This run uses the IHP SG13G2 PDK with a modified .lib file. The gates' delay, capacitance and power values were changed, so the results differ from those of the original IHP SG13G2. The other PDK files (.lef, .gds, wire RC) are unchanged.

<file path="src/rtl/tdm_pkg.sv">
// Shared types and helpers for the TDM receive demultiplexer.
// No logic; no latency; no backpressure.
// Framing state is a single bit: hunting for sync, or locked to the frame.
package tdm_pkg;

    typedef enum logic {
        HUNT,
        LOCKED
    } state_t;

    function automatic int cnt_width(input int n_ch);
        return $clog2(n_ch);
    endfunction

endpackage

</file>
<file path="src/rtl/tdm_demux_demux1n.sv">
// Decodes a channel select into a one-hot write enable for the shadow registers.
// Combinational, zero latency.
// No backpressure; en=0 forces all enables low.
module demux1n #(
    parameter int N = 4
) (
    input  logic [$clog2(N)-1:0] sel,
    input  logic                 en,
    output logic [N-1:0]         onehot
);

    localparam int SW = $clog2(N);

    always_comb begin
        onehot = '0;
        for (int i = 0; i < N; i++) begin
            onehot[i] = en && (sel == SW'(i));
        end
    end

endmodule

</file>
<file path="src/rtl/tdm_demux.sv">
// Steers a sync-framed TDM sample stream into per-channel registers; presents whole frames.
// Latency: out_data/frame_valid register one cycle after the last channel is sampled.
// No backpressure: one sample per cycle accepted; in_valid=0 cycles are free gaps.
module tdm_demux
    import tdm_pkg::*;
#(
    parameter int N_CH = 4,
    parameter int W    = 8
) (
    input  logic            clk,
    input  logic            rst,
    input  logic            in_valid,
    input  logic            in_sync,
    input  logic [W-1:0]    in_data,
    output logic [N_CH*W-1:0] out_data,
    output logic            frame_valid,
    output logic            locked,
    output logic            sync_err
);

    localparam int CW = cnt_width(N_CH);
    localparam logic [CW-1:0] LAST = CW'(N_CH - 1);

    state_t              state;
    logic [CW-1:0]       cnt;
    logic [W-1:0]        shadow [N_CH];
    logic [CW-1:0]       wr_sel;
    logic                wr_en;
    logic [N_CH-1:0]     wr_onehot;
    logic [N_CH*W-1:0]   frame_next;

    // A sync sample always restarts at channel 0, whatever cnt says.
    always_comb begin
        wr_sel = in_sync ? '0 : cnt;
        wr_en  = in_valid && (in_sync || (state == LOCKED && cnt != '0));
    end

    demux1n #(
        .N (N_CH)
    ) u_demux1n (
        .sel    (wr_sel),
        .en     (wr_en),
        .onehot (wr_onehot)
    );

    // The last channel bypasses its shadow so the frame completes on its own edge.
    always_comb begin
        frame_next = '0;
        for (int k = 0; k < N_CH; k++) begin
            frame_next[k*W +: W] = (k == N_CH - 1) ? in_data : shadow[k];
        end
    end

    always_ff @(posedge clk) begin
        if (rst) begin
            state       <= HUNT;
            cnt         <= '0;
            out_data    <= '0;
            frame_valid <= 1'b0;
            locked      <= 1'b0;
            sync_err    <= 1'b0;
            for (int k = 0; k < N_CH; k++) begin
                shadow[k] <= '0;
            end
        end else begin
            frame_valid <= 1'b0;
            sync_err    <= 1'b0;
            for (int k = 0; k < N_CH; k++) begin
                if (wr_onehot[k]) begin
                    shadow[k] <= in_data;
                end
            end
            if (in_valid) begin
                if (in_sync) begin
                    if (state == LOCKED && cnt != '0) begin
                        sync_err <= 1'b1;
                    end
                    state  <= LOCKED;
                    locked <= 1'b1;
                    cnt    <= CW'(1);
                end else if (state == LOCKED) begin
                    if (cnt == '0) begin
                        sync_err <= 1'b1;
                        state    <= HUNT;
                        locked   <= 1'b0;
                    end else if (cnt == LAST) begin
                        out_data    <= frame_next;
                        frame_valid <= 1'b1;
                        cnt         <= '0;
                    end else begin
                        cnt <= cnt + CW'(1);
                    end
                end
            end
        end
    end

endmodule

</file>
<file path="config.mk">
export PLATFORM = ihp-sg13g2
export DESIGN_NAME = tdm_demux
export DESIGN_NICKNAME = d
export VERILOG_FILES = /design/src/rtl/tdm_pkg.sv /design/src/rtl/tdm_demux_demux1n.sv /design/src/rtl/tdm_demux.sv
export SDC_FILE = /design/constraint.sdc
export NUM_CORES = 1
export LEC_CHECK = 0
export BUFFER_PORTS_ARGS = -buffer_cell sg13g2_buf_4
export CAP_MARGIN = 20
export CORE_UTILIZATION = 50
export DETAILED_ROUTE_END_ITERATION = 16
export LIB_FILES = /design/modified/sg13g2_stdcell_typ_1p20V_25C.lib
export PLACE_DENSITY_LB_ADDON = 0.3
export REMOVE_ABC_BUFFERS = 1
export SLEW_MARGIN = 5
export SYNTH_ARGS = -nofsm -noshare
export SYNTH_HDL_FRONTEND = slang
export SYNTH_SLANG_ARGS = --single-unit
</file>
<file path="constraint.sdc">
create_clock -name clk -period 1.24 [get_ports clk]
set_input_delay 0.372 -clock clk [delete_from_list [all_inputs] [get_ports clk]]
set_output_delay 0.372 -clock clk [all_outputs]
set_load 0.05 [all_outputs]
</file>
<file path="ihp-sg13g2_excerpts/config.mk">
# From ihp-sg13g2/config.mk (excerpt)
# A value set with ?= is a default, which the design's own settings replace.
export DONT_USE_CELLS += \
sg13g2_lgcp_1 \
sg13g2_sighold \
sg13g2_slgcp_1 \
sg13g2_dfrbp_2
export CORE_MARGIN ?= 17.5
export PLACE_DENSITY ?= 0.65
export MIN_ROUTING_LAYER    ?= Metal2
export MAX_ROUTING_LAYER    ?= Metal5
</file>
<file path="ihp-sg13g2_excerpts/tech.lef">
# From ihp-sg13g2/lef/sg13g2_tech.lef (excerpt)
LAYER Metal1
  TYPE ROUTING ;
  DIRECTION HORIZONTAL ;
  PITCH 0.42 ;
  WIDTH 0.16 ;
END Metal1
LAYER Metal2
  TYPE ROUTING ;
  DIRECTION VERTICAL ;
  PITCH 0.48 ;
  WIDTH 0.20 ;
END Metal2
LAYER Metal3
  TYPE ROUTING ;
  DIRECTION HORIZONTAL ;
  PITCH 0.42 ;
  WIDTH 0.20 ;
END Metal3
LAYER Metal4
  TYPE ROUTING ;
  DIRECTION VERTICAL ;
  PITCH 0.48 ;
  WIDTH 0.20 ;
END Metal4
LAYER Metal5
  TYPE ROUTING ;
  DIRECTION HORIZONTAL ;
  PITCH 0.42 ;
  WIDTH 0.20 ;
END Metal5
# From ihp-sg13g2/lef/sg13g2_stdcell.lef (excerpt)
SITE CoreSite
  CLASS CORE ;
  SIZE 0.48 BY 3.78 ;
END CoreSite
</file>
<file path="ihp-sg13g2_excerpts/setRC.tcl">
# From ihp-sg13g2/setRC.tcl (excerpt)
# kohm/um and pF/um, for estimates until the routed wires are extracted.
set_layer_rc -layer Metal2 -resistance 2.53519E-03 -capacitance 1.69121E-04
set_layer_rc -layer Metal3 -resistance 1.54329E-03 -capacitance 1.82832E-04
set_layer_rc -layer Metal4 -resistance 6.31424E-04 -capacitance 1.66454E-04
set_layer_rc -layer Metal5 -resistance 6.84051E-04 -capacitance 8.57431E-05
set_wire_rc -signal -resistance 2.07259E-03 -capacitance 1.73072E-04
set_wire_rc -clock -resistance 2.48603E-03 -capacitance 1.44812E-04
</file>
<file path="ihp-sg13g2_excerpts/modified/cells.lib">
/* modified .lib (not the original values) */
/* An excerpt, not the whole library; the values are the modified ones that the flow read. It holds,
   for a selection of cell families, the type with the most total area after synthesis of run 1.
   Some cells of the worst setup path after synthesis of run 1 are included. Delay tables are given
   for some arcs of that path, cut to the rows and columns near its slews and loads. Of an arc's
   conditions, only those that set its delay on the path are kept. Further tables are examples, with
   their first few index points only. Other cells, attributes and tables are omitted. */
/* /design/modified/sg13g2_stdcell_typ_1p20V_25C.lib (modified) */
library (sg13g2_stdcell_typ_1p20V_25C) {
  delay_model : table_lookup;
  capacitive_load_unit (1,pf);
  leakage_power_unit : "1pW";
  time_unit : "1ns";
  voltage_unit : "1V";
  nom_voltage : 1.2;
  power_lut_template (POWER_7x7ds1) {
    variable_1 : input_transition_time;
    variable_2 : total_output_net_capacitance;
  }
  lu_table_template (TIMING_DELAY_7x7ds1) {
    variable_1 : input_net_transition;
    variable_2 : total_output_net_capacitance;
  }
  power_lut_template (passive_POWER_7x1ds1) {
    variable_1 : input_transition_time;
  }
  cell (sg13g2_a21oi_1) {
    area : 9.072;
    cell_leakage_power : 114.477;
    pin (Y) {
      direction : "output";
      function : "!((A1*A2)+B1)";
      timing () {
        related_pin : "A1";
        timing_sense : negative_unate;
        timing_type : combinational;
        cell_rise (TIMING_DELAY_7x7ds1) {
          index_1 ("0.0186, 0.0966, 0.174");
          index_2 ("0.001, 0.0234, 0.039");
          values ( \
            "0.0586378, 0.223379, 0.33592", \
            "0.0908097, 0.263952, 0.377024", \
            "0.108421, 0.298065, 0.412575" \
          );
        }
      }
    }
    pin (A1) {
      direction : "input";
      capacitance : 0.00280295;
    }
    pin (A2) {
      direction : "input";
      capacitance : 0.00283603;
    }
    pin (B1) {
      direction : "input";
      capacitance : 0.00267681;
    }
  }
  cell (sg13g2_and2_1) {
    area : 9.072;
    cell_leakage_power : 104.584;
    pin (X) {
      direction : "output";
      function : "(A*B)";
      timing () {
        related_pin : "A";
        timing_sense : positive_unate;
        timing_type : combinational;
        cell_rise (TIMING_DELAY_7x7ds1) {
          index_1 ("0.0186, 0.0966, 0.174");
          index_2 ("0.001, 0.0234, 0.039");
          values ( \
            "0.0629826, 0.128328, 0.169846", \
            "0.0935628, 0.159833, 0.201278", \
            "0.11363, 0.180685, 0.222346" \
          );
        }
      }
    }
    pin (A) {
      direction : "input";
      capacitance : 0.00241543;
    }
    pin (B) {
      direction : "input";
      capacitance : 0.00240931;
    }
  }
  cell (sg13g2_buf_4) {
    area : 14.5152;
    pin (X) {
      direction : "output";
      function : "A";
      timing () {
        related_pin : "A";
        timing_sense : positive_unate;
        timing_type : combinational;
        cell_fall (TIMING_DELAY_7x7ds1) {
          index_1 ("0.0186, 0.0966, 0.174");
          index_2 ("0.001, 0.0936, 0.156");
          values ( \
            "0.0611957, 0.124113, 0.158818", \
            "0.0978482, 0.161754, 0.196612", \
            "0.122034, 0.187985, 0.222812" \
          );
        }
      }
    }
    pin (A) {
      direction : "input";
      capacitance : 0.00329491;
    }
  }
  cell (sg13g2_buf_8) {
    area : 23.5872;
    cell_leakage_power : 914.351;
    pin (X) {
      direction : "output";
      function : "A";
      timing () {
        related_pin : "A";
        timing_sense : positive_unate;
        timing_type : combinational;
        cell_rise (TIMING_DELAY_7x7ds1) {
          index_1 ("0.0966, 0.174, 0.3294");
          index_2 ("0.001, 0.1872, 0.312");
          values ( \
            "0.0918049, 0.164341, 0.207185", \
            "0.11591, 0.190371, 0.233122", \
            "0.150767, 0.229601, 0.272007" \
          );
        }
      }
    }
    pin (A) {
      direction : "input";
      capacitance : 0.00762354;
    }
  }
  cell (sg13g2_dfrbpq_1) {
    area : 48.9888;
    cell_leakage_power : 377.782;
    pin (Q) {
      direction : "output";
      function : "IQ";
      timing () {
        related_pin : "CLK";
        timing_sense : non_unate;
        timing_type : rising_edge;
        cell_rise (TIMING_DELAY_7x7ds1) {
          index_1 ("0.0186, 0.0966");
          index_2 ("0.001, 0.0234");
          values ( \
            "0.196953, 0.279161", \
            "0.244293, 0.327225" \
          );
        }
      }
    }
    pin (CLK) {
      direction : "input";
      capacitance : 0.00243732;
      internal_power () {
        rise_power (passive_POWER_7x1ds1) {
          index_1 ("0.0186, 0.0966");
          values ( \
            "0.0131457, 0.012686" \
          );
        }
      }
    }
    pin (D) {
      direction : "input";
      capacitance : 0.00124927;
    }
    pin (RESET_B) {
      direction : "input";
      capacitance : 0.00447626;
    }
    ff (IQ,IQN) {
      clear : "RESET_B'";
      clocked_on : "CLK";
      next_state : "D";
    }
  }
  cell (sg13g2_inv_1) {
    area : 5.4432;
    cell_leakage_power : 63.6332;
    pin (Y) {
      direction : "output";
      function : "!(A)";
      timing () {
        related_pin : "A";
        timing_sense : negative_unate;
        timing_type : combinational;
        cell_rise (TIMING_DELAY_7x7ds1) {
          index_1 ("0.0186, 0.0966");
          index_2 ("0.001, 0.0234, 0.039");
          values ( \
            "0.0271454, 0.112064, 0.169141", \
            "0.0525801, 0.16814, 0.227491" \
          );
        }
      }
    }
    pin (A) {
      direction : "input";
      capacitance : 0.00232263;
    }
  }
  cell (sg13g2_mux2_1) {
    area : 18.144;
    cell_leakage_power : 315.314;
    pin (X) {
      direction : "output";
      function : "(!S*A0)+(S*A1)";
      timing () {
        related_pin : "S";
        timing_sense : negative_unate;
        timing_type : combinational;
        when : "(A0 * !A1)";
        cell_fall (TIMING_DELAY_7x7ds1) {
          index_1 ("0.0186, 0.0966");
          index_2 ("0.001, 0.0234");
          values ( \
            "0.119202, 0.176028", \
            "0.147913, 0.204677" \
          );
        }
      }
      internal_power () {
        related_pin : "S";
        rise_power (POWER_7x7ds1) {
          index_1 ("0.0186, 0.0966, 0.174");
          index_2 ("0.001, 0.0234, 0.039");
          values ( \
            "0.00753372, 0.00784962, 0.00787244", \
            "0.00745791, 0.00775779, 0.00780626", \
            "0.00743201, 0.00767313, 0.00772425" \
          );
        }
      }
    }
    pin (A0) {
      direction : "input";
      capacitance : 0.00269713;
    }
    pin (A1) {
      direction : "input";
      capacitance : 0.00279807;
    }
    pin (S) {
      direction : "input";
      capacitance : 0.0048988;
    }
  }
  cell (sg13g2_nand2_1) {
    area : 7.2576;
    cell_leakage_power : 64.184;
    pin (Y) {
      direction : "output";
      function : "!(A*B)";
      timing () {
        related_pin : "A";
        timing_sense : negative_unate;
        timing_type : combinational;
        cell_rise (TIMING_DELAY_7x7ds1) {
          index_1 ("0.0186, 0.0966, 0.174");
          index_2 ("0.001, 0.0234, 0.039");
          values ( \
            "0.0179472, 0.0686196, 0.102776", \
            "0.0345274, 0.102315, 0.13769", \
            "0.0428016, 0.129013, 0.168613" \
          );
        }
      }
    }
    pin (A) {
      direction : "input";
      capacitance : 0.00291479;
    }
    pin (B) {
      direction : "input";
      capacitance : 0.0030079;
    }
  }
  cell (sg13g2_nor2b_1) {
    area : 9.072;
    cell_leakage_power : 130.258;
    pin (Y) {
      direction : "output";
      function : "!(A+!B_N)";
      internal_power () {
        related_pin : "B_N";
        rise_power (POWER_7x7ds1) {
          index_1 ("0.0186, 0.0966");
          index_2 ("0.001, 0.0234");
          values ( \
            "0.00371096, 0.00385322", \
            "0.00362623, 0.00380831" \
          );
        }
      }
    }
    pin (A) {
      direction : "input";
      capacitance : 0.0020172;
    }
    pin (B_N) {
      direction : "input";
      capacitance : 0.00156349;
    }
  }
  cell (sg13g2_nor4_2) {
    area : 21.7728;
    pin (Y) {
      direction : "output";
      function : "!(A+B+C+D)";
      timing () {
        related_pin : "B";
        timing_sense : negative_unate;
        timing_type : combinational;
        cell_rise (TIMING_DELAY_7x7ds1) {
          index_1 ("0.0186, 0.0966, 0.174");
          index_2 ("0.001, 0.0468");
          values ( \
            "0.133002, 0.476511", \
            "0.164715, 0.509885", \
            "0.185355, 0.536428" \
          );
        }
      }
    }
    pin (A) {
      direction : "input";
      capacitance : 0.00397363;
    }
    pin (B) {
      direction : "input";
      capacitance : 0.00394484;
    }
    pin (C) {
      direction : "input";
      capacitance : 0.00391372;
    }
    pin (D) {
      direction : "input";
      capacitance : 0.00381844;
    }
  }
  cell (sg13g2_o21ai_1) {
    area : 9.072;
    cell_leakage_power : 163.366;
    pin (Y) {
      direction : "output";
      function : "!((A1+A2)*B1)";
      timing () {
        related_pin : "A1";
        timing_sense : negative_unate;
        timing_type : combinational;
        cell_rise (TIMING_DELAY_7x7ds1) {
          index_1 ("0.0186, 0.0966");
          index_2 ("0.001, 0.0234");
          values ( \
            "0.0715204, 0.239281", \
            "0.102023, 0.273954" \
          );
        }
      }
    }
    pin (A1) {
      direction : "input";
      capacitance : 0.00266352;
    }
    pin (A2) {
      direction : "input";
      capacitance : 0.00263907;
    }
    pin (B1) {
      direction : "input";
      capacitance : 0.00253561;
    }
  }
  cell (sg13g2_or3_1) {
    area : 12.7008;
    cell_leakage_power : 102.415;
    pin (X) {
      direction : "output";
      function : "(A+B+C)";
      timing () {
        related_pin : "A";
        timing_sense : positive_unate;
        timing_type : combinational;
        cell_rise (TIMING_DELAY_7x7ds1) {
          index_1 ("0.0186, 0.0966, 0.174");
          index_2 ("0.001, 0.0234, 0.039");
          values ( \
            "0.0761766, 0.155992, 0.20757", \
            "0.124422, 0.204703, 0.256233", \
            "0.157222, 0.238792, 0.290278" \
          );
        }
      }
    }
    pin (A) {
      direction : "input";
      capacitance : 0.0018419;
    }
    pin (B) {
      direction : "input";
      capacitance : 0.00179462;
    }
    pin (C) {
      direction : "input";
      capacitance : 0.00170619;
    }
  }
  cell (sg13g2_tiehi) {
    area : 7.2576;
    cell_leakage_power : 49.9368;
    pin (L_HI) {
      direction : "output";
      function : "1";
    }
  }
  cell (sg13g2_xnor2_1) {
    area : 14.5152;
    cell_leakage_power : 264.883;
    pin (Y) {
      direction : "output";
      function : "!(A^B)";
      timing () {
        related_pin : "A";
        timing_sense : non_unate;
        timing_type : combinational;
        cell_rise (TIMING_DELAY_7x7ds1) {
          index_1 ("0.0186, 0.0966");
          index_2 ("0.001, 0.0234");
          values ( \
            "0.0576599, 0.1976", \
            "0.0868541, 0.231698" \
          );
        }
      }
    }
    pin (A) {
      direction : "input";
      capacitance : 0.00460987;
    }
    pin (B) {
      direction : "input";
      capacitance : 0.00417241;
    }
  }
}
</file>
(results with the modified .lib)
; Yosys cells after proc, flatten, opt, wreduce, memory -nomap -nowiden
; Memories as Yosys holds them, arrays and structs flattened. A register that Yosys moved wholly into a read port is not among the register bits.
; Cells that the tools add are included.
[totals]
register_bits = 38
latch_bits = 0
ramBits = 32
romBits = 0
input_bits = 12
elab_cells = 72
mem_count = 1
[memory_table]
columns = name, words, width, rd, rd_ports_with_merged_regs, wr, line
row1 = shadow, 4, 8, 3, 3, 4, tdm_demux.sv:26  ; logic [W-1:0] shadow [N_CH];
[classes]
add_sub_neg = 1
mul = 0
div_mod_pow = 0
magnitude_cmp = 0
eq_ne = 5
n_shift = 0
n_mux = 34
bitwise = 8
reduce_logical = 17
[op_table]
columns = op, n
row1 = 8-bit two-way mux, 4
row2 = 1-bit two-way mux, 25
row3 = 2-bit two-way mux, 5
row4 = "2-bit == test, second input constant", 3
row5 = 1-bit logical AND, 6
row6 = 3-bit AND reduction, 2
row7 = 2-bit nonzero test, 3
row8 = 5-bit AND reduction, 1
row9 = 5-bit OR reduction, 1
row10 = 2-bit zero test, 2
row11 = 1-bit NOT, 4
row12 = 1-bit bitwise OR, 4
row13 = "2-bit by 1-bit adder with 2-bit output, second input constant", 1
row14 = "2-bit by 1-bit == test with 1-bit output, second input constant", 1
row15 = "2-bit != test, second input constant", 1
row16 = 2-bit OR reduction, 1
row17 = 1-bit logical OR, 1

; Depth between registers and ports, before layout
; Gate-level depths: netlist of run 1.
[logic_depth]
ltp_word = 9
depth_mapped = 5
mapped_depth_nobuf = 3

; By module
; From an unflattened synthesis of run 1, not the netlist that was laid out.
[unflattened]
cells_unflattened = 281
area_unflattened_um2 = 5397.8
[by_module_without_submodules]
columns = mod, n_inst, cells_each, area_per_inst_um2
row1 = tdm_demux, 1, 275, 5336.1
row2 = demux1n, 1, 6, 61.7

; Least setup slack after synthesis of run 1
; Ideal clock, no wire load.
[synth_timing]
kind = input to register
start = input port rst
end = memory shadow[1][2], in the netlist shadow[0][10]
setup_time_ns = 0.151
arrival_ns = 0.881
path_slack_ns = 0.208
path_stages = 4
n_path_buf = 2
path_cell_list = buf_4 > nor4_2 > buf_8 > mux2_1
[synth_lines]
columns = element, line
row1 = from (decl), tdm_demux.sv:11  ; input logic rst,
row2 = to (decl), tdm_demux.sv:26

; Worst setup path after layout of run 1
[layout_timing]
start = register out_data[22], read port of shadow
end = output port out_data[22]
[layout_lines]
columns = element, line
row1 = from (decl), tdm_demux.sv:15  ; output logic [N_CH*W-1:0] out_data,
; No word-level cell between the ends.

; The excerpt's cells in the synthesized netlist of run 1
[synth_cells_by_type]
columns = cell_type, n, total_area_um2
row1 = dfrbpq_1, 62, 3037.3
row2 = mux2_1, 48, 870.9
row3 = nor2b_1, 65, 589.7
row4 = nand2_1, 19, 137.9
row5 = buf_8, 5, 117.9
row6 = a21oi_1, 12, 108.9
row7 = nor4_2, 2, 43.5
row8 = buf_4, 2, 29.0
row9 = o21ai_1, 2, 18.1
row10 = xnor2_1, 1, 14.5
row11 = or3_1, 1, 12.7
row12 = inv_1, 2, 10.9
row13 = and2_1, 1, 9.1
row14 = tiehi, 1, 7.3
row15 = types not in the excerpt (10), 20, 186.8
row16 = all cells, 243, 5194.6

; Worst setup path after synthesis of run 1, arc by arc
; Ideal clock, no wire load.
[synth_launch]
kind = input to register
input_arrival_ns = 0.3720
[synth_arcs]
columns = cell_type, arc, edges, input_transition_ns, load_pF, arc_delay_ns
row1 = buf_4, A->X, fall->fall, 0.0000, 0.0204, 0.0656
row2 = nor4_2, B->Y, fall->rise, 0.0294, 0.0078, 0.1880
row3 = buf_8, A->X, rise->rise, 0.1628, 0.0396, 0.1278
row4 = mux2_1, S->X, rise->fall, 0.0384, 0.0013, 0.1272
[synth_capture]
arrival_ns = 0.8806
t_required_ns = 1.0888
path_slack_ns = 0.2082

(results with the modified .lib)
==> qor.txt, run 1 <==
Status: finished with violations
Failing checks: max-fanout violations
Sw power: 0.5916 mW
CTS tree: done
Post-synthesis cell count: 243
CTS Buf Count: 17
Post-route ant nets: 0
Crit-path cells: buf_4
Drt pass-1 iters: 4
Sequential share of power: 0.688
Ports: 47
Clk Latency, worst-skew pair: 0.31 ns
Setup Buffers After CTS: 0
Most frequent cells in the layout: nor2b_1 (65), dfrbpq_1 (62), tiehi (62), buf_4 (49), mux2_1 (48)
Critical Path RT: 0.87 ns
Leading cell type in the layout, fill and taps excluded: nor2b_1
Pins over their fanout limit: 1
Final core utilization: 0.6850
Min-Delay Path Class: input port to flip-flop
Reg-to-reg slack, setup: 0.20 ns
Max_cap viols: 0
Post-synthesis mux area share: 0.1677
Placer Congestion: 0.5013
Compound-Gate Fraction of Synth Area: 0.02898
PostCTS Resize Cnt: 0
Hold_ws: 0.2496 ns
First-pass GRT wire length: 13300 µm
Max Clk Rate: 935.9 MHz
Avg WL per Cell: 21.49 µm
Gr ovfl total: 0
Pin count of the biggest net entering global routing: 17
Row count: 26
Die area: 18750 µm²
Leakage: 222.9 nW
DP HPWL: 6280 µm
Placed insts: 366
Clk sinks: 62
Max-slew violations: 0
Seq/Total Area, Yosys: 0.5847
Clock-pin slew on the worst setup and hold paths: 0.03 ns
# H-tree levels: 4
Crit end category: output port
Max VDD drop: 0.01223 V
Initial core utilization: 0.5219
CTS root buffer: buf_4
Core ar.: 9954 µm²
WP data arrival: 0.70 ns
Setup Viol. Count Final: 0
Die height: 136.9 µm
Critical path's top delay family: flip-flops
Pwr dens: 694.6 nW/µm²
Port-buffer cells: 46
Critical-path top delay cell: dfrbpq_1
Worst slew margin: 0.9167
CP max FO: 2
Clock power share: 0.286
Bufs and invs on worst path: 1
Synth-to-Final Area Change: 31.26%
Diode count: 0
Antenna violations before repair: 0
Gr usage total: 0.06523
Type of the worst setup path: flip-flop to output port
Non-filler instance count after layout: 385
Fin crit share: 0.8616
Combinational power share: 0.027
Hold_buf cts: 0
DRT Wirelength: 8272 µm
N_taps: 0
Mean Syn Cell Area: 21.38 µm²
Post-Synthesis Cell Area: 5195 µm²
Routed vias: 1925
Crit-path max cell delay: 0.24 ns
Least-Margin Pin Slew: 0.2090 ns
Die W: 136.9 µm
Nets: 397
Vias in the first global route: 2099
Xor and xnor area share after synthesis: 0.002794
Drt drc: 0
Hold Violations, Final: 0
Distinct cells, synth: 24
Fin crit period: 1.068 ns
CP Launch Type: flip-flop
Worst Skew: 0.005801 ns
Main combinational cell family by area after synthesis: simple AND/OR/NAND/NOR gates
Net Sw Frac: 0.1249
Yosys synthesis warning count: 2
RSZ-0062 raised after global routing: false
Initial DRC count: 59
Post-synthesis simple-gate area fraction: 0.1705
Ratio of cells with drive above 1 in the final layout: 0.2078
Synth Register Bits: 62
Clock Tree Buf Depth: 2
DR vias/cell: 5.000
Int Pwr: 4.144 mW
==> registers in the layout (all words and copies together) (netlist names) <==
signal       flops
out_data        32
shadow          24
cnt              2
frame_valid      1
locked           1
state            1
sync_err         1
==> cell usage after synthesis, drive strengths merged <==
cell type,number,area [µm²]
nor2b,65,589.7
dfrbpq,62,3037
mux2,48,870.9
nand2,20,148.8
buf,16,217.7
a21oi,12,108.9
inv,2,10.89
nand2b,2,18.14
nand3b,2,25.40
nor3,2,18.14
nor4,2,43.55
o21ai,2,18.14
a21o,1,12.70
a22oi,1,10.85
and2,1,9.072
nor2,1,10.89
or2,1,9.072
or3,1,12.70
tiehi,1,7.258
xnor2,1,14.52
==> kinds of logic (layout without fill, tap and decap cells) <==
kind of cell	Yosys count	in the layout
other cells	1	62
compound gates	16	16
buf+inv	18	99
mux	48	48
simple gates	97	97
xor+xnor	1	1
flops	62	62
==> power by group through the flow <==
stage | sequential, mW | clock [mW] | combinational (mW)
finish | 3.26 | 1.35 | 0.127
global route | 3.25 | 1.48 | 0.145
CTS | 3.26 | 1.38 | 0.126
detailed placement | 3.29 | 0 | 0.124
global placement | 3.29 | 0 | 0.121
floorplan | 3.29 | 0 | 0.0496
==> final cells by class <==
cell class	instances	area [µm²]
fill	485	3135
sequential	62	3037
multi-input combinational	162	1921
timing repair buffer	78	988.8
tie	62	450.0
clock buffer	19	410.1
inverter	2	10.89
==> layer usage <==
metal   wire length (µm)  up-vias  track usage
Metal5                 0        -            0
Metal4               130        0            0
Metal3              3546       22       0.1027
Metal2              4595      826       0.1660
Metal1                 -     1077            -
==> per-stage QoR <==
stage	area [µm²]	TNS [ns]	worst slack [ns]	total power, mW
floorplan	5420	-8.025	-0.2508	3.338
global placement	6401	0	0.09489	3.406
detailed placement	6408	0	0.01181	3.410
CTS	6819	0	0.1573	4.765
global route	6819	0	0.1122	4.877
finish	6819	0	0.1716	4.736
==> worst paths after layout <==
| path | from | end | depth (start not counted) |
|---|---|---|---|
| worst max-delay path | out_data[22] | out_data[22] | 1 |
| worst min register to register | shadow[0][3] | shadow[0][3] | 2 |
| worst min-delay path | in_data[0] | shadow[0][16] | 2 |
| worst max register to register | cnt[1] | out_data[18] | 5 |
No activity file was read; power rests on OpenSTA's default activity.
==> run 2, diff against run 1 <==
--- a/config.mk
+++ b/config.mk
@@ -7,6 +7,7 @@
 export LEC_CHECK = 0
 export BUFFER_PORTS_ARGS = -buffer_cell sg13g2_buf_4
 export CAP_MARGIN = 20
+export CORE_MARGIN = 20
 export CORE_UTILIZATION = 50
 export DETAILED_ROUTE_END_ITERATION = 16
 export LIB_FILES = /design/modified/sg13g2_stdcell_typ_1p20V_25C.lib
(results with the modified .lib)
==> run 2 against run 1 <==
Critical path type is now flip-flop to flip-flop; worst hold slack improved by 0.0064 ns; fmax increased by 0.64%; via count decreased by 3.2%; the run still ends with max-fanout violations unresolved; design area decreased by 0.69%; die area increased by 7.4%; core utilization decreased by 0.79 points; global-route usage decreased by 0.41 points; wire length decreased by 1.1%; clock skew decreased by 0.0033 ns.
==> qor.txt, run 2 (synthesized netlist as in run 1, its figures left out) <==
Pins over their fanout limit: 1
Post-route ant nets: 0
Status: finished with violations
Worst R2R End: out_data[25]
Pwr dens: 697.3 nW/µm²
Critical-path top delay cell: dfrbpq_1
Port-buffer cells: 46
Pwr Total: 4.721 mW
CP Capture Point: out_data[25]
CTS Buf Count: 17
Row count: 26
Reg-to-reg slack, setup: 0.18 ns
DRT Wirelength: 8178 µm
Metal4 GRT Util: 0
Drt drc: 0
N_taps: 0
Die area: 20140 µm²
Setup Viol. Count Final: 0
Drt pass-1 iters: 4
Final core utilization: 0.6771
Max VDD drop: 0.008413 V
Cell Area, Placed: 6361 µm²
Worst slack, placed: 0.03374 ns
Die height: 141.9 µm
PnR worst setup slack: 0.1784 ns
Stages on worst setup path: 5
Antenna violations before repair: 0
Reg-to-Reg Start: cnt[1]
Bufs and invs on worst path: 2
Ports: 47
Hold_ws: 0.2560 ns
PostCTS Resize Cnt: 0
CTS tree: done
Gr ovfl total: 0
Fin crit period: 1.062 ns
Max Clk Rate: 941.9 MHz
Hold_buf cts: 0
Type of the worst setup path: flip-flop to flip-flop
Initial core utilization: 0.5194
Max reg flops: 32
Regs by FF count: out_data: 32 flops, shadow: 24 flops, cnt: 2 flops
Worst slew margin: 0.9205
Min-Delay Path Class: input port to flip-flop
CTS root buffer: buf_4
Clock Tree Buf Depth: 2
Cells on worst reg2reg path: 5
Ratio of cells with drive above 1 in the final layout: 0.2058
Synth-to-Final Area Change: 30.35%
First-pass GRT wire length: 12920 µm
Crit end category: flip-flop
Core ar.: 10000 µm²
Max-slew violations: 0
Nets: 391
Vias in the first global route: 2029
Critical path's top delay family: flip-flops
# H-tree levels: 4
Metal2 usage: 0.1593
Placer Congestion: 0.4786
Design area: 6771 µm²
Hold Violations, Final: 0
Avg WL per Cell: 21.58 µm
Routed vias: 1863
Critical Path RT: 1.40 ns
Leading cell type in the layout, fill and taps excluded: nor2b_1
Crit-path cells: nand3b_1 > nor2_2 > buf_4 > buf_8 > mux2_1
Worst Skew: 0.002505 ns
Most frequent cells in the layout: nor2b_1 (65), dfrbpq_1 (62), tiehi (62), buf_4 (49), mux2_1 (48)
Pin count of the biggest net entering global routing: 17
Initial DRC count: 57
DP HPWL: 6310 µm
Failing checks: max-fanout violations
Gr usage total: 0.06113
RSZ-0062 raised after global routing: false
Setup Buffers After CTS: 0
CP Launch Type: flip-flop
Clk sinks: 62
CP max FO: 8
WP data arrival: 1.22 ns
Die W: 141.9 µm
Clk Latency, worst-skew pair: 0.30 ns
Metal3 usage: 0.09335
Leakage: 234.4 nW
Least-Margin Pin Slew: 0.1993 ns
Largest Register: out_data
Crit-path max cell delay: 0.31 ns
Start point of the critical path: cnt[1]
Fin crit share: 0.8562
Max_cap viols: 0
Diode count: 0
GRT busiest layer: Metal2
Clock-pin slew on the worst setup and hold paths: 0.03 ns
DR vias/cell: 4.916
Layout fillers: 463
[run 2: cell count changes in the layout (fill, tap and decap cells not counted), sizes merged]
cell / previous run / this run
buf: 97 / 91
[run 2: per-stage QoR]
stage / TNS, ns / cells
after floorplan: -8.025 / 288
after global placement: 0 / 360
after detailed placement: 0 / 360
after CTS: 0 / 379
after global routing: 0 / 379
final: 0 / 379
[run 2: worst min-delay path, cell delays in order]
cell	delay, ns
buf_4	0.06
nand2_1	0.03
a21oi_1	0.05
[run 2: worst min path at each step]
stage,startpoint,to,slack (ns),depth (start not counted)
after floorplan,shadow[0][0],shadow[0][0],0.32,2
after global placement,shadow[0][2],shadow[0][2],0.34,2
after detailed placement,shadow[0][2],shadow[0][2],0.34,2
after CTS,in_data[2],shadow[0][18],0.24,2
after global routing,in_data[2],shadow[0][18],0.23,2
final,in_data[7],shadow[0][7],0.26,3
[run 2: where the power goes]
part | internal (mW) | switching (mW)
combinational | 0.0445 | 0.0763
clock | 0.846 | 0.497
sequential | 3.25 | 0.00778
total | 4.14 | 0.581
[run 2: per-layer routing]
layer	vias to the layer above	wire length [µm]
Metal2	775	4504
Metal1	1070	-
Metal4	0	134
Metal3	18	3539
Metal5	-	0
[run 2: final cells by class]
cell class                      count  area [µm²]  area share
Inverter                            2       10.89    0.001608
Multi-Input combinational cell    162        1921      0.2838
Sequential cell                    62        3037      0.4486
Tie cell                           62       450.0     0.06645
Clock buffer                       19       410.1     0.06056
Timing Repair Buffer               72       941.7      0.1391
==> run 3, diff against run 2 <==
--- a/config.mk
+++ b/config.mk
@@ -7,6 +7,7 @@
 export LEC_CHECK = 0
 export BUFFER_PORTS_ARGS = -buffer_cell sg13g2_buf_4
 export CAP_MARGIN = 20
+export CORE_ASPECT_RATIO = 1.4
 export CORE_MARGIN = 20
 export CORE_UTILIZATION = 50
 export DETAILED_ROUTE_END_ITERATION = 16
(results with the modified .lib)
==> run 3 against run 2 <==
The flow still finishes with violations (max-fanout violations); first-iteration DRC count is 3.5% higher; highest routed layer unchanged; combinational power is 6% higher; critical endpoint is now out_data[4]; cell count is 0.79% higher; clock power hardly changed.
==> qor.txt, run 3 (synthesized netlist as in run 1, its figures left out) <==
Largest Register: out_data
Core ar.: 10070 µm²
Placer Congestion: 0.4905
Clock Tree Buf Depth: 2
Routed Metal2 length: 4840 µm
Max-slew violations: 0
Port-buffer cells: 46
Most frequent cells in the layout: nor2b_1 (65), dfrbpq_1 (62), tiehi (62), mux2_1 (48), buf_4 (48)
Initial DRC count: 59
First-pass GRT wire length: 13470 µm
N_taps: 0
Reg-to-reg slack, setup: 0.19 ns
Vias in the first global route: 2087
Synth-to-Final Area Change: 31.58%
Int Pwr: 4.146 mW
Status: finished with violations
Sequential share of power: 0.689
Critical Path RT: 0.87 ns
Multi-input gate area: 1921 µm²
PostCTS Resize Cnt: 0
Sw power: 0.5819 mW
DR WL Metal4: 63 µm
Bufs and invs on worst path: 1
Critical path's top delay family: flip-flops
Die area: 20260 µm²
Gr usage total: 0.06198
Type of the worst setup path: flip-flop to output port
Storage element area: 3037 µm²
CP Launch Type: flip-flop
DRT Wirelength: 8178 µm
Worst slew margin: 0.9193
Cell Area, Placed: 6425 µm²
Max VDD drop: 0.003146 V
CTS root buffer: buf_4
DR vias/cell: 4.953
Pins over their fanout limit: 1
Failing checks: max-fanout violations
Regs by FF count: out_data: 32 flops, shadow: 24 flops, cnt: 2 flops
Post-route ant nets: 0
Clk sinks: 62
Drt pass-1 iters: 4
Max_cap viols: 0
Gr ovfl total: 0
Initial core utilization: 0.5159
CP max FO: 2
Pwr Total: 4.728 mW
Pwr dens: 691.8 nW/µm²
Final core utilization: 0.6789
Design area: 6835 µm²
Crit-path cells: buf_4
Pin count of the biggest net entering global routing: 17
Diode count: 0
Antenna violations before repair: 0
Layout fillers: 487
Setup TNS: 0 ns
Setup Viol. Count Final: 0
Combinational power share: 0.027
Clock power share: 0.284
Fin crit share: 0.8580
RSZ-0062 raised after global routing: false
Max reg flops: 32
Crit-path max cell delay: 0.25 ns
Least-Margin Pin Slew: 0.2022 ns
Row count: 31
CTS Buf Count: 17
DP HPWL: 6403 µm
Critical-path top delay cell: dfrbpq_1
Setup Buffers After CTS: 0
Min-Delay Path Class: input port to flip-flop
Ratio of cells with drive above 1 in the final layout: 0.2094
Drt drc: 0
Hold Violations, Final: 0
DR WL Metal3: 3274 µm
Net Sw Frac: 0.1231
Leading cell type in the layout, fill and taps excluded: nor2b_1
WP data arrival: 0.69 ns
Ports: 47
Worst Skew: 0.004878 ns
Routed vias: 1892
CTS tree: done
Max Clk Rate: 939.9 MHz
Crit end category: output port
Leakage: 233.2 nW
Nets: 394
Die W: 126.1 µm
Fin crit period: 1.064 ns
Hold_buf cts: 0
# H-tree levels: 4
Clk Latency, worst-skew pair: 0.31 ns
Avg WL per Cell: 21.41 µm
Clock-pin slew on the worst setup and hold paths: 0.03 ns
Die height: 160.6 µm
-- run 3: cell type report --
class                      instances  area share
multi-input combinational        162      0.2811
inverter                           2    0.001593
sequential                        62      0.4444
tie                               62     0.06583
clock buffer                      19     0.05999
timing repair buffer              75      0.1471
-- run 3: through the flow --
step | cells | setup slack (ns) | hold WS (ns)
2_1_floorplan | 288 | -0.2508 | 0.3199
3_3_place_gp | 363 | 0.06669 | 0.3350
3_5_place_dp | 363 | 0.04861 | 0.3426
4_1_cts | 382 | 0.1472 | 0.2405
5_1_grt | 382 | 0.1034 | 0.2332
6_report | 382 | 0.1761 | 0.2545
-- run 3: power by group through the flow --
stage / sequential [mW] / combinational, mW / clock, mW
4_1_cts: 3.26 / 0.127 / 1.38
3_3_place_gp: 3.29 / 0.123 / 0
6_report: 3.26 / 0.128 / 1.34
2_1_floorplan: 3.29 / 0.0496 / 0
5_1_grt: 3.25 / 0.147 / 1.48
3_5_place_dp: 3.29 / 0.127 / 0
-- run 3: worst paths after layout --
kind                start            to  cells past startpoint
min            in_data[5]  shadow[0][5]                      3
min reg2reg  shadow[0][5]  shadow[0][5]                      2
max           out_data[4]   out_data[4]                      1
max reg2reg        cnt[1]  out_data[22]                      5
-- run 3: metal layers --
layer	GRT usage	share of wire	up-vias
Metal1	-	-	1080
Metal2	0.1686	0.59	800
Metal3	0.08898	0.40	12
Metal4	0	0.0077	0
Metal5	0	0	-
